## src/rtl/atctlc2axi500_arb_pkg.sv

```systemverilog
// Shared definitions for the TLC-to-AXI round-robin arbiter.
// Holds the arbiter state encoding used by atctlc2axi500_rr_arb.
package atctlc2axi500_arb_pkg;

  // IDLE: arbitrating freely each cycle; LOCK: grant pinned to a burst owner.
  typedef enum logic {
    IDLE = 1'b0,
    LOCK = 1'b1
  } arb_state_t;

endpackage

```

## src/rtl/atctlc2axi500_mux_onehot.sv

```systemverilog
// One-hot selected payload multiplexer.
// Ports:
//   sel  - one-hot select, N bits (all-zero gives a zero result)
//   din  - packed inputs, input i at [i*W+:W]
//   dout - selected payload, W bits
module atctlc2axi500_mux_onehot #(
  parameter int N = 4,
  parameter int W = 8
) (
  input  logic [N-1:0]   sel,
  input  logic [N*W-1:0] din,
  output logic [W-1:0]   dout
);

  // AND-OR mux: a zero select naturally yields zero, no priority chain.
  always_comb begin
    dout = '0;
    for (int i = 0; i < N; i++) begin
      if (sel[i]) begin
        dout = dout | din[i*W +: W];
      end
    end
  end

endmodule

```

## src/rtl/atctlc2axi500_rr_arb.sv

```systemverilog
// Round-robin arbiter sharing one AXI-side channel between N requesters.
// The grant is combinational in IDLE and pinned to the burst owner in LOCK
// until that owner's last beat is accepted.
// Ports:
//   aclk, aresetn       - clock, asynchronous active-low reset
//   req_valid/req_last  - per-requester valid and last-beat flag (N bits)
//   req_data            - packed payloads, requester i at [i*W+:W]
//   req_ready           - per-requester ready (only the granted one may be high)
//   out_valid/out_last  - downstream valid and last-beat flag
//   out_data            - selected payload
//   out_ready           - downstream ready
//   out_grant           - current one-hot grant, zero when nothing granted
//   busy                - high while locked on a burst
module atctlc2axi500_rr_arb
  import atctlc2axi500_arb_pkg::*;
#(
  parameter int N = 4,
  parameter int W = 8
) (
  input  logic           aclk,
  input  logic           aresetn,
  input  logic [N-1:0]   req_valid,
  input  logic [N-1:0]   req_last,
  input  logic [N*W-1:0] req_data,
  output logic [N-1:0]   req_ready,
  output logic           out_valid,
  output logic           out_last,
  output logic [W-1:0]   out_data,
  input  logic           out_ready,
  output logic [N-1:0]   out_grant,
  output logic           busy
);

  arb_state_t   state, state_nxt;
  logic [N-1:0] ptr, ptr_nxt;
  logic [N-1:0] lock_grant, lock_grant_nxt;
  logic [N-1:0] rr_grant;
  logic         handshake;

  // Search upward from the pointer with wrap: scan a doubled request vector
  // starting at the pointer position, then fold the two halves back together.
  function automatic logic [N-1:0] rr_pick(input logic [N-1:0] req,
                                           input logic [N-1:0] pri);
    logic [2*N-1:0] dbl;
    logic [2*N-1:0] hit;
    logic           found;
    int             base;
    dbl   = {req, req};
    hit   = '0;
    found = 1'b0;
    base  = 0;
    for (int i = 0; i < N; i++) begin
      if (pri[i]) base = i;
    end
    for (int k = 0; k < 2*N; k++) begin
      if (!found && (k >= base) && dbl[k]) begin
        hit[k] = 1'b1;
        found  = 1'b1;
      end
    end
    return hit[2*N-1:N] | hit[N-1:0];
  endfunction

  function automatic logic [N-1:0] rotl1(input logic [N-1:0] v);
    return {v[N-2:0], v[N-1]};
  endfunction

  assign rr_grant  = rr_pick(req_valid, ptr);
  assign out_grant = (state == LOCK) ? lock_grant : rr_grant;
  assign out_valid = |(req_valid & out_grant);
  assign req_ready = out_ready ? out_grant : '0;
  assign handshake = out_valid & out_ready;
  assign busy      = (state == LOCK);

  atctlc2axi500_mux_onehot #(.N(N), .W(W)) u_data_mux (
    .sel  (out_grant),
    .din  (req_data),
    .dout (out_data)
  );

  atctlc2axi500_mux_onehot #(.N(N), .W(1)) u_last_mux (
    .sel  (out_grant),
    .din  (req_last),
    .dout (out_last)
  );

  // A non-last beat opens a lock on the current winner; the last beat of a
  // transfer hands top priority to the requester after the winner.
  always_comb begin
    state_nxt      = state;
    ptr_nxt        = ptr;
    lock_grant_nxt = lock_grant;
    case (state)
      IDLE: begin
        if (handshake) begin
          if (out_last) begin
            ptr_nxt = rotl1(out_grant);
          end else begin
            state_nxt      = LOCK;
            lock_grant_nxt = out_grant;
          end
        end
      end
      LOCK: begin
        if (handshake && out_last) begin
          state_nxt      = IDLE;
          ptr_nxt        = rotl1(lock_grant);
          lock_grant_nxt = '0;
        end
      end
      default: begin
        state_nxt = IDLE;
      end
    endcase
  end

  always_ff @(posedge aclk or negedge aresetn) begin
    if (!aresetn) begin
      state      <= IDLE;
      ptr        <= {{(N-1){1'b0}}, 1'b1};
      lock_grant <= '0;
    end else begin
      state      <= state_nxt;
      ptr        <= ptr_nxt;
      lock_grant <= lock_grant_nxt;
    end
  end

endmodule

```

## config.mk

```make
export PLATFORM = asap7
export DESIGN_NAME = atctlc2axi500_rr_arb
export DESIGN_NICKNAME = d
export VERILOG_FILES = /design/src/rtl/atctlc2axi500_arb_pkg.sv /design/src/rtl/atctlc2axi500_mux_onehot.sv /design/src/rtl/atctlc2axi500_rr_arb.sv
export SDC_FILE = /design/constraint.sdc
export NUM_CORES = 1
export LEC_CHECK = 0
export BUFFER_PORTS_ARGS = -buffer_cell BUFx4_ASAP7_75t_R
export CORE_MARGIN = 2
export CORE_UTILIZATION = 40
export CORNER = WC
export CTS_BUF_LIST = BUFx4_ASAP7_75t_R
export DETAILED_ROUTE_END_ITERATION = 6
export PLACE_DENSITY_LB_ADDON = 0.1
export SYNTH_ARGS = -nofsm -noshare
export SYNTH_HDL_FRONTEND = slang
export SYNTH_SLANG_ARGS = --single-unit
```

## constraint.sdc

```tcl
# times in ps, capacitances in fF
create_clock -name aclk -period 670 [get_ports aclk]
set_clock_uncertainty 10 [all_clocks]
set_input_delay 134 -clock aclk [delete_from_list [all_inputs] [get_ports aclk]]
set_output_delay 134 -clock aclk [all_outputs]
set_load 1 [all_outputs]
```

# == Word level (Yosys, flattened, before mapping) ==
# Index checks and enable logic that the tools add are counted.
# totals
ff_bits,9
input_bits,43
# classes
n_lt_le_gt_ge,8
n_eq_ne,4
muxes,39
bitwise_logic,10
reduce_logical,26
# op_table
cell,n
$ge A4 B32 Y1 const A,4
$ge A3 B32 Y1 const A,2
$ge A1 B32 Y1 const A,1
$ge A2 B32 Y1 const A,1
$mux W4,8
$mux W8,4
$or A8 B8 Y8,3
$mux W1,22
$logic_and A1 B1 Y1,16
$pmux W4 S2,2
$logic_not A1 Y1,7
$ne A2 B2 Y1 const B,3
$reduce_and A3 Y1,2
$and A4 B4 Y4,1
$mux W2,2
$or A4 B4 Y4,1
$reduce_or A4 Y1,1
$or A1 B1 Y1,3
$ne A2 B1 Y1 const B,1
$pmux W1 S2,1
$and A1 B1 Y1,1
$not A1 Y1,1

# == Longest topological paths before layout ==
# Gate-level depths: netlist of run 1.
# logic_depth
word_depth,46
ltp_mapped,9
depth_no_buf,7

# == Cells and area by module ==
# Synthesis of run 1 repeated with hierarchy kept, for this count alone.
# hier_totals
hier_cells,123
hier_area_um2,16.169
# by_module_without_submodules
module,n_inst,cells_per_inst,area_per_inst_um2,seq_area_each_um2
atctlc2axi500_rr_arb,1,105,13.676,3.033
atctlc2axi500_mux_onehot (u_data_mux),1,16,2.216,0.000
atctlc2axi500_mux_onehot (u_last_mux),1,2,0.277,0.000

# == Worst setup path after synthesis of run 1 ==
# No wires, ideal clock.
# synth_timing
path_kind,in2out
startpoint,input req_valid[1]
endpoint,output out_data[0]
t_arrival_ps,461.3
setup_slack_ps,64.7
stages,8
n_path_buf,1
cell_sequence,BUFx2 AO211x2 AO21x1 AO21x1 OA21x2 INVx1 AO222x2 AO21x1
# synth_via
elab_cells_between_ends,41
# synth_rtl
item,line,source
start: declaration,atctlc2axi500_rr_arb.sv:22,"input logic [N-1:0] req_valid,"
$logic_and A1 B1 Y1 (*),atctlc2axi500_rr_arb.sv:56,if (!found && (k >= base) && dbl[k]) begin
$mux W1 (*),atctlc2axi500_rr_arb.sv:56,
$logic_not A1 Y1,atctlc2axi500_rr_arb.sv:56,
$logic_and A1 B1 Y1 (2 in series),atctlc2axi500_rr_arb.sv:56,
$mux W1 (*),atctlc2axi500_rr_arb.sv:56,
$logic_not A1 Y1,atctlc2axi500_rr_arb.sv:56,
$logic_and A1 B1 Y1 (2 in series),atctlc2axi500_rr_arb.sv:56,
$mux W1 (*),atctlc2axi500_rr_arb.sv:56,
[6 not listed],n/a,
via out_grant[0],atctlc2axi500_rr_arb.sv:30,"output logic [N-1:0] out_grant,"
$mux W8 (*),atctlc2axi500_mux_onehot.sv:19,if (sel[i]) begin
$or A8 B8 Y8,atctlc2axi500_mux_onehot.sv:20,dout = dout | din[i*W +: W];
$mux W8 (*),atctlc2axi500_mux_onehot.sv:19,
$or A8 B8 Y8,atctlc2axi500_mux_onehot.sv:20,
$mux W8 (*),atctlc2axi500_mux_onehot.sv:19,
$or A8 B8 Y8,atctlc2axi500_mux_onehot.sv:20,
$mux W8 (*),atctlc2axi500_mux_onehot.sv:19,
end: declaration,atctlc2axi500_rr_arb.sv:28,"output logic [W-1:0] out_data,"
# The timed path passes the listed nets; every way through them passes the cells marked *.

# == Worst setup path after layout of run 1 ==
# layout_timing
startpoint,register ptr[1]
endpoint,output out_data[5]
# layout_via
elab_chain_cells,37
elab_cells_between_ends,56
# layout_lines
item,line,source
start: declaration,atctlc2axi500_rr_arb.sv:35,"logic [N-1:0] ptr, ptr_nxt;"
start signal: assignment,atctlc2axi500_rr_arb.sv:120,"ptr <= {{(N-1){1'b0}}, 1'b1};"
start signal: assignment,atctlc2axi500_rr_arb.sv:124,ptr <= ptr_nxt;
$mux W1 (*),atctlc2axi500_rr_arb.sv:53,if (pri[i]) base = i;
$mux W2 (*) (2 in series),atctlc2axi500_rr_arb.sv:53,
$ge A1 B32 Y1,atctlc2axi500_rr_arb.sv:56,
$logic_and A1 B1 Y1,atctlc2axi500_rr_arb.sv:56,
$mux W1,atctlc2axi500_rr_arb.sv:56,
$logic_not A1 Y1,atctlc2axi500_rr_arb.sv:56,
$logic_and A1 B1 Y1 (2 in series),atctlc2axi500_rr_arb.sv:56,
$mux W1,atctlc2axi500_rr_arb.sv:56,
[17 not listed],n/a,
$logic_and A1 B1 Y1 (2 in series),atctlc2axi500_rr_arb.sv:56,
$mux W1,atctlc2axi500_rr_arb.sv:56,
$logic_not A1 Y1,atctlc2axi500_rr_arb.sv:56,
$logic_and A1 B1 Y1 (2 in series),atctlc2axi500_rr_arb.sv:56,
$mux W1,atctlc2axi500_rr_arb.sv:56,
$or A4 B4 Y4 (*),atctlc2axi500_rr_arb.sv:61,return hit[2*N-1:N] | hit[N-1:0];
$mux W4 (*),atctlc2axi500_rr_arb.sv:69,assign out_grant = (state == LOCK) ? lock_grant : rr_grant;
$mux W8 (*),atctlc2axi500_mux_onehot.sv:19,
# Every way passes the cells marked *; elsewhere a longest branch is shown, timed or not.

==> results of run 1 <==
-- final cells by class --
| cell class | instances | area, um^2 |
|---|---|---|
| fillers | 235 | 14.87 |
| multi-input cells | 98 | 12.01 |
| inverters | 18 | 0.8894 |
| tie cells | 8 | 0.3499 |
| well taps | 46 | 1.341 |
| flip-flops and latches | 8 | 3.033 |
| repair buffers | 77 | 7.436 |
| clock buffers | 3 | 0.3062 |
-- flip-flops by register name (all words and copies together), names as in the netlist --
signal and count:
lock_grant 4, busy 1, ptr 3
-- timing repair --
action                                  in CTS  in global routing
pin swaps                                    0                  3
cloned                                       0                  0
endpoints found under the setup margin       9                  9
gates resized for setup                      2                  5
setup buffers                                1                  4
-- critical path: cells and delay by family (launching register included) --
| family | cells | cell delay [ps] |
|---|---|---|
| buf+inv | 2 | 61 |
| flops | 1 | 116 |
| compound gates | 6 | 277 |
-- through the flow --
step	TNS [ps]	instances	instance area [um^2]	setup slack [ps]	total power [mW]
floorplan	0	148	17.58	64.74	0.1396
global placement	0	250	24.54	16.46	0.1848
detailed placement	0	250	24.54	11.11	0.1861
CTS	0	254	24.99	3.736	0.1973
global route	-0.6961	258	25.37	-0.6961	0.2088
finish	0	258	25.37	4.404	0.2010
-- worst max-delay path by stage --
| stage | slack (ps) | start | end |
|---|---|---|---|
| after floorplan | 65 | req_valid[1] | out_data[0] |
| after global placement | 16 | req_valid[0] | out_valid |
| after detailed placement | 11 | req_valid[0] | out_valid |
| after CTS | 4 | ptr[3] | out_data[5] |
| after global routing | -0.7 | ptr[1] | out_data[5] |
| final | 4 | ptr[1] | out_data[5] |
-- metal layers --
metal  wire length (um)  share of wire
M4                   43          0.077
M2                  201           0.36
M6                    0              0
M7                    0              0
M3                  271           0.48
M5                   43          0.077
-- cells in the final DEF, fill, tap and decap left out, types with 3 or more instances in the layout --
cell type	instances
OR2x2	3
BUFx2	15
AND5x1	3
NAND3x1	3
AND2x2	8
AO21x1	17
OR5x1	4
AO222x2	8
OR4x1	3
BUFx4	64
OA21x2	6
DFFASRHQNx1	8
AOI21x1	7
NAND2x1	6
AND4x1	5
INVx1	15
TIEHIx1	8
OA31x2	6
-- power by group through the flow --
stage | sequential [mW] | combinational (mW) | clock (mW)
6_report | 0.0267 | 0.165 | 0.00961
3_3_place_gp | 0.0271 | 0.158 | 0
5_1_grt | 0.0269 | 0.172 | 0.00994
2_1_floorplan | 0.0232 | 0.116 | 0
3_5_place_dp | 0.0272 | 0.159 | 0
4_1_cts | 0.0265 | 0.161 | 0.00966
-- kinds of logic after synthesis --
group,count (synthesis),share of synthesized area
other,1,0.002532
AOI/OAI and AO/OA,58,0.4574
buffers and inverters,34,0.1308
DFF,8,0.1755
and+or+nand+nor,40,0.2338
==> metrics.yaml, run 1 <==
setup_path:
  crit_required_ps: 526
  arrival_ps: 522
  r2r_slack_ps: 95
  crit_chain: "AO211x2 > AO21x1 > AO21x1 > OA21x2 > INVx4 > AO222x2 > AO21x1 > BUFx4"
  cp_max_fo: 10
  cp_common_cell: "AO21x1"
  cp_slowest_stage_delay_ps: 116
  r2r-start: "busy"
  endpoint_kind: "primary output"
  r2r_end: "lock_grant[3]"
  slowest_stage: "DFFASRHQNx1"
  reg2reg_depth: 9
  setup.worst_path.start_class: "flop"
  crit_type: "flop to primary output"
power_and_ir_drop:
  seqPwrFrac: 0.133
  cellPowerDensity_nw_per_um2: 7924
  p_leak_nw: 276.5
  vdd_drop_max_mv: 2.911
  switching_share: 0.4133
  power.internal_uw: 117.7
  p_clk_frac: 0.048
  p_switching_uw: 83.09
  p_comb_frac: 0.819
logic_synthesis:
  synth_top_area_frac: 0.1755
  yosysMostFrequentCell: "AO21x1"
  synth_top_flop_cell: "DFFASRHQNx1"
  syn_inst: 141
  ys_top_cells_by_area: "DFFASRHQNx1 18%, AO21x1 9.1%, AO222x2 8.1%"
  syn_area_um2: 17.28
  ys_ff_latch: 8
  yosysSeqAreaShare: 0.1755
  synth_cell_types: 34
  synth_area_per_cell_um2: 0.1225
  yosys_warnings: 1
  synthTopCellsByCount: "18 x AO21x1, 16 x INVx1, 10 x BUFx2"
  async_flop_share: 1.000
  yosysTopAreaCell: "DFFASRHQNx1"
cts:
  cts_tree: "done"
  hold_buffers: 0
  clk_pin_slew_worst_paths_ps: 18
  clock_path_buffers: 2
  cts_made_buffers: 3
  ctsHtreeMaxLevel: 1
  clk_latency_ps: 65
  cts.sinks: 8
  cts_root_buf: "BUFx4"
sta:
  slew_headroom: 0.7127
  rsz0062_at_grt: "yes"
  fmax_mhz: 1502
  slew_violations: 0
  fin_crit_ps: 665.6
  setup_viol: 0
  hold_violations: 0
  holdWs_ps: 59.54
  tightest_slew_ps: 91.94
  timing.final.crit_share: 0.9934
min_path:
  hold_path_class: "input port to async pin"
drt:
  drt-initial-drc-count: 77
  ant_nets: 0
  drt-pass1-iter-count: 4
  wl_per_cell_um: 2.171
  totalWireLength_um: 560
  vias_per_cell: 6.837
  via_count: 1764
  drc: 0
cells_and_area:
  area_growth_pct: 46.84
  antennaDiodeCount: 0
  drive_above_1_share: 0.5802
  utilization: 0.6304
  nets: 257
floorplan:
  die_w_um: 10.57
  row_count: 23
  start_util: 0.4293
  die_area_um2: 111.8
  core_area_um2: 40.24
  die_y_um: 10.57
  pin_count: 62
global_route:
  top_usage_layer: "M3"
  grt_use_total: 0.05848
  grt_max_degree: 19
  grt_pass1_wl_um: 837
  first_global_vias: 1588
  overflow: 0
  grtUsagem4: 0.01341
  grtUsagem2: 0.1160
  grtUsagem3: 0.1232
place:
  globalplace.congestion: 0.5371
  dp_hpwl_um: 487.7
  portBuffers: 61
run:
  maxCapViolCount: 0
status:
  status: "completed"
Note: power is estimated with default switching activity, not from simulation.
==> run 2, diff against run 1 <==
SETUP_SLACK_MARGIN = 15.0   (was unset)
==> run 2 against run 1 <==
Utilization is 1.5 points higher. Worst hold slack got worse by 0.38 ps. Critical path depth is the same. Non-clock buffer count grew 4. Global-route usage about the same. Largest power group unchanged.
==> metrics.yaml, run 2 (synthesis gave the netlist of run 1 again) <==
drt:
  routed.top_layer: "M5"
  ant_nets: 0
  vias_per_cell: 6.705
  wl_m3_um: 281
  drt-initial-drc-count: 60
  drt-pass1-iter-count: 4
  totalWireLength_um: 570
  wl_per_cell_um: 2.159
  drc: 0
  via_count: 1770
  m4_length_um: 39
  m2_length_um: 206
cells_and_area:
  antennaDiodeCount: 0
  largest_reg_flops: 4
  regMostFlops: "lock_grant"
  final_common_cell: "BUFx4"
  nets: 263
  multi_input_area_um2: 12.10
  fillers: 237
  drive_above_1_share: 0.5872
  utilization: 0.6457
  register_area_um2: 3.033
  mostFrequentLayoutCells: "56 x BUFx4, 19 x BUFx2, 17 x AO21x1"
  area_growth_pct: 50.38
  stdcell_count: 264
cts:
  clk_pin_slew_worst_paths_ps: 19
  cts.sinks: 8
  cts_tree: "done"
  clk_latency_ps: 65
  clock_path_buffers: 2
  cts_root_buf: "BUFx4"
  cts_made_buffers: 3
  ctsHtreeMaxLevel: 1
status:
  status: "completed"
power_and_ir_drop:
  cellPowerDensity_nw_per_um2: 8009
  vdd_drop_max_mv: 2.921
  p_leak_nw: 286.7
setup_path:
  r2r_slack_ps: 103
  endpoint_kind: "primary output"
  cp_common_cell: "AO21x1"
  crit_required_ps: 526
  setup.worst_path.start_class: "flop"
  cp_slowest_stage_delay_ps: 117
  crit_chain: "AO211x2 > AO21x1 > AO21x1 > OA21x2 > INVx3 > AO222x2 > AO21x1 > BUFx4f"
  cp_max_fo: 5
  arrival_ps: 515
  crit_type: "flop to primary output"
  path_buf_inv: 2
  slowest_stage: "DFFASRHQNx1"
  crit_family: "compound AO/OA/AOI/OAI gates"
place:
  post-place-cells: 250
  portBuffers: 61
  dp_hpwl_um: 487.7
  globalplace.congestion: 0.5371
global_route:
  grt_pass1_wl_um: 840
  grt_use_total: 0.05861
  grt_max_degree: 19
  first_global_vias: 1600
  overflow: 0
floorplan:
  start_util: 0.4293
  row_count: 23
  pin_count: 62
  die_area_um2: 111.8
  die_w_um: 10.57
  die_y_um: 10.57
  core_area_um2: 40.24
sta:
  slew_headroom: 0.7100
  tightest_slew_ps: 92.80
  slew_violations: 0
  setup_viol: 0
  fin_setup_tns_ps: 0
  rsz0062_at_grt: "yes"
  fin_crit_ps: 658.6
  timing.final.crit_share: 0.9830
  hold_violations: 0
  fmax_mhz: 1518
run:
  maxCapViolCount: 0
min_path:
  hold_path_class: "input port to async pin"
run 2: path summary, 6_finish.rpt:
kind,from,endpoint,cells past startpoint
setup / recovery,ptr[1],out_data[0],8
hold / removal,aresetn,lock_grant[2],1
setup reg to reg,busy,lock_grant[1],9
hold reg to reg,lock_grant[0],lock_grant[0],1
max in group asynchronous,aresetn,ptr[3],1
min in group aclk,lock_grant[0],lock_grant[0],1
run 2: repair_timing:
item	in CTS	in global routing
gates resized for setup	4	15
gates cloned	0	2
setup buffers	3	6
hold buffers	0	0
pin swaps	0	14
endpoints found under the setup margin	9	9
run 2: final cells by class:
| class | instances | area share |
|---|---|---|
| Multi-Input combinational cell | 99 | 0.4658 |
| Timing Repair Buffer | 81 | 0.3030 |
| Sequential cell | 8 | 0.1167 |
| Tap cell | 46 | 0.05163 |
| Inverter | 18 | 0.03479 |
| Tie cell | 8 | 0.01347 |
| Clock buffer | 3 | 0.01178 |
| Timing Repair inverter | 1 | 0.002806 |
run 2: power breakdown:
group / total, mW / leakage [nW] / switching (mW) / internal [mW]
Clock: 0.00971 / 4.95 / 0.00345 / 0.00625
Combinational: 0.172 / 262 / 0.0769 / 0.0945
Sequential: 0.0267 / 19.4 / 0.00670 / 0.0200
Total: 0.208 / 287 / 0.0871 / 0.121
run 2: per-stage QoR:
stage          hold slack [ps]  setup WS [ps]  instance area [um^2]  total power [mW]
3_3_place_gp             91.05          16.46                 24.54            0.1848
6_report                 59.17          11.36                 25.98            0.2081
4_1_cts                  59.88          15.44                 25.17            0.1987
2_1_floorplan            81.16          64.74                 17.58            0.1396
5_1_grt                  58.63          6.800                 25.98            0.2162
3_5_place_dp             90.39          11.11                 24.54            0.1861
run 2: metal layers:
metal,global-route usage,up-vias
M1,-,684
M2,0.1166,933
M3,0.1232,109
M4,0.01341,44
M5,0.02981,0
M6,0,0
M7,0,-
run 2: worst register-to-register path: stages (launching register included):
cell	delay [ps]
DFFASRHQNx1	88
BUFx6f	47
INVx4	33
OR5x1	100
NAND2x2	44
AOI221x1	59
INVx3	20
BUFx2	45
AND4x1	57
OA21x2	35
==> run 3, diff against run 2 <==
ABC_AREA = 1   (was unset)
REMOVE_ABC_BUFFERS = 1   (was unset)
==> run 3 against run 2 <==
Setup slack better by 12 ps. Combinational power down 45%. Worst hold slack worse by 1.4 ps. Via count down 18%. Synthesized area down 17%. Synthesized cell count down 11%. Sequential share of layout area up 1.3 points. Non-clock buffer count down 5. Total power down 40%. Cell area down 9.8%. Count of clock-buffer cells in the layout unchanged.
==> metrics.yaml, run 3 <==
cts:
  cts_tree: "done"
  clk_latency_ps: 67
  clock_path_buffers: 2
  hold_buffers: 0
  cts_root_buf: "BUFx4"
  clk_pin_slew_worst_paths_ps: 21
  ctsHtreeMaxLevel: 1
  cts_made_buffers: 3
  cts.sinks: 8
floorplan:
  pin_count: 62
  die_area_um2: 99.88
  start_util: 0.4268
  row_count: 21
  die_w_um: 9.994
  core_area_um2: 33.68
  die_y_um: 9.994
logic_synthesis:
  yosysTopAreaCell: "DFFASRHQNx1"
  yosysMostFrequentCell: "NAND2x1"
  synth_top_area_frac: 0.2110
  ys_ff_latch: 8
  syn_inst: 126
  yosysSeqAreaShare: 0.2110
  synth_area_per_cell_um2: 0.1141
  synthTopCellsByCount: "26 x NAND2x1, 20 x INVx1, 16 x OAI21x1"
  synth_cell_types: 20
  yosys_warnings: 1
  ys_top_cells_by_area: "DFFASRHQNx1 21%, NAND2x1 16%, OAI21x1 13%"
  synth_top_flop_cell: "DFFASRHQNx1"
  async_flop_share: 1.000
  syn_area_um2: 14.38
setup_path:
  reg2reg_depth: 12
  endpoint_kind: "primary output"
  crit_required_ps: 526
  r2r_end: "lock_grant[2]"
  crit_type: "flop to primary output"
  setup.worst_path.start_class: "flop"
  arrival_ps: 503
  r2r_slack_ps: 118
  r2r-start: "ptr[3]"
  cp_max_fo: 5
drt:
  wl_m3_um: 221
  via_count: 1452
  vias_per_cell: 5.808
  ant_nets: 0
  drt-pass1-iter-count: 4
  wl_per_cell_um: 1.840
  routed.top_layer: "M5"
  drt-initial-drc-count: 11
  totalWireLength_um: 460
  m2_length_um: 141
  drc: 0
  m4_length_um: 34
cells_and_area:
  largest_reg_flops: 4
  regMostFlops: "lock_grant"
  drive_above_1_share: 0.4423
  area_growth_pct: 63.08
  mostFrequentLayoutCells: "56 x BUFx4, 26 x NAND2x1, 19 x INVx1"
  nets: 253
  antennaDiodeCount: 0
  stdcell_count: 250
  final_common_cell: "BUFx4"
sta:
  tightest_slew_ps: 127.9
  setup_viol: 0
  fin_crit_ps: 647.1
  timing.final.crit_share: 0.9658
  fmax_mhz: 1545
  slew_violations: 0
  holdWs_ps: 57.73
  hold_violations: 0
  rsz0062_at_grt: "yes"
  slew_headroom: 0.6002
global_route:
  grt_max_degree: 12
  first_global_vias: 1382
  grt_pass1_wl_um: 704
  grt_use_total: 0.05569
  overflow: 0
power_and_ir_drop:
  vdd_drop_max_mv: 1.454
  cellPowerDensity_nw_per_um2: 5332
  power_uw: 125.0
  p_leak_nw: 327.9
min_path:
  hold_path_class: "input port to async pin"
status:
  status: "completed"
place:
  globalplace.congestion: 0.4918
  dp_hpwl_um: 403.1
  portBuffers: 61
  post-place-cells: 237
run:
  maxCapViolCount: 0
[run 3: logic make-up (layout without fill, tap and decap cells)]
kind of cell              count (synthesis)  count (layout)  synth area share
AOI/OAI and AO/OA                        46              46            0.3945
DFF                                       8               8            0.2110
and+or+nand+nor                          43              43            0.2850
other                                     1               8          0.003043
xor gates and xnor gates                  1               1           0.01116
buffers and inverters                    27             102           0.09533
[run 3: through the flow]
stage                       util  TNS (ps)  worst slack (ps)  cell area, um^2
after floorplan                -         0             95.56            14.30
after global placement    0.6610         0             24.62            22.26
after detailed placement  0.6610         0             18.73            22.26
after CTS                 0.6810         0             14.93            22.93
after global routing      0.6961   -0.2987           -0.2987            23.44
final                     0.6961         0             22.89            23.44
[run 3: power by group]
part           total, mW  internal [mW]  switching (mW)
clock network     0.0100        0.00626         0.00378
registers         0.0202         0.0153         0.00480
logic             0.0948         0.0491          0.0454
total              0.125         0.0707          0.0540
[run 3: area by class of cell]
cell class,instances,area (um^2)
timing repair inverter,1,0.05832
tap,42,1.225
tie,8,0.3499
clock buffer,3,0.3062
fill,209,10.24
sequential,8,3.033
multi-input combinational,90,9.944
inverter,22,1.006
timing repair buffer,76,7.523
[run 3: worst max-delay path by stage]
stage                       startpoint            end  slack (ps)  depth (start not counted)
after floorplan           req_valid[2]  lock_grant[0]          96                         11
after detailed placement  req_valid[0]    out_data[1]          19                         10
after global routing            ptr[3]    out_data[6]        -0.3                          9
after global placement    req_valid[2]    out_data[7]          25                         10
final                           ptr[3]    out_data[6]          23                          9
after CTS                       ptr[3]    out_data[6]          15                          9
[run 3: what timing repair did]
| item | in CTS | in global routing |
|---|---|---|
| pin swaps | 3 | 16 |
| gates resized for setup | 2 | 9 |
| setup buffers | 4 | 5 |
| gates cloned | 1 | 0 |
| endpoints found under the setup margin | 9 | 10 |
[run 3: per-layer routing]
layer | up-vias | GRT usage
M1 | 580 | -
M2 | 729 | 0.09684
M3 | 87 | 0.1163
M4 | 56 | 0.02078
M5 | 0 | 0.03774
M6 | 0 | 0
M7 | - | 0
[run 3: worst max-delay path, cell delays in order (launching register included)]
cell	delay, ps
DFFASRHQNx1	105
NAND2x1	44
INVx1	27
NAND2x1	27
OAI21x1	25
AOI21x1	51
INVx2	33
AO22x1	45
AO221x1	49
BUFx4f	30
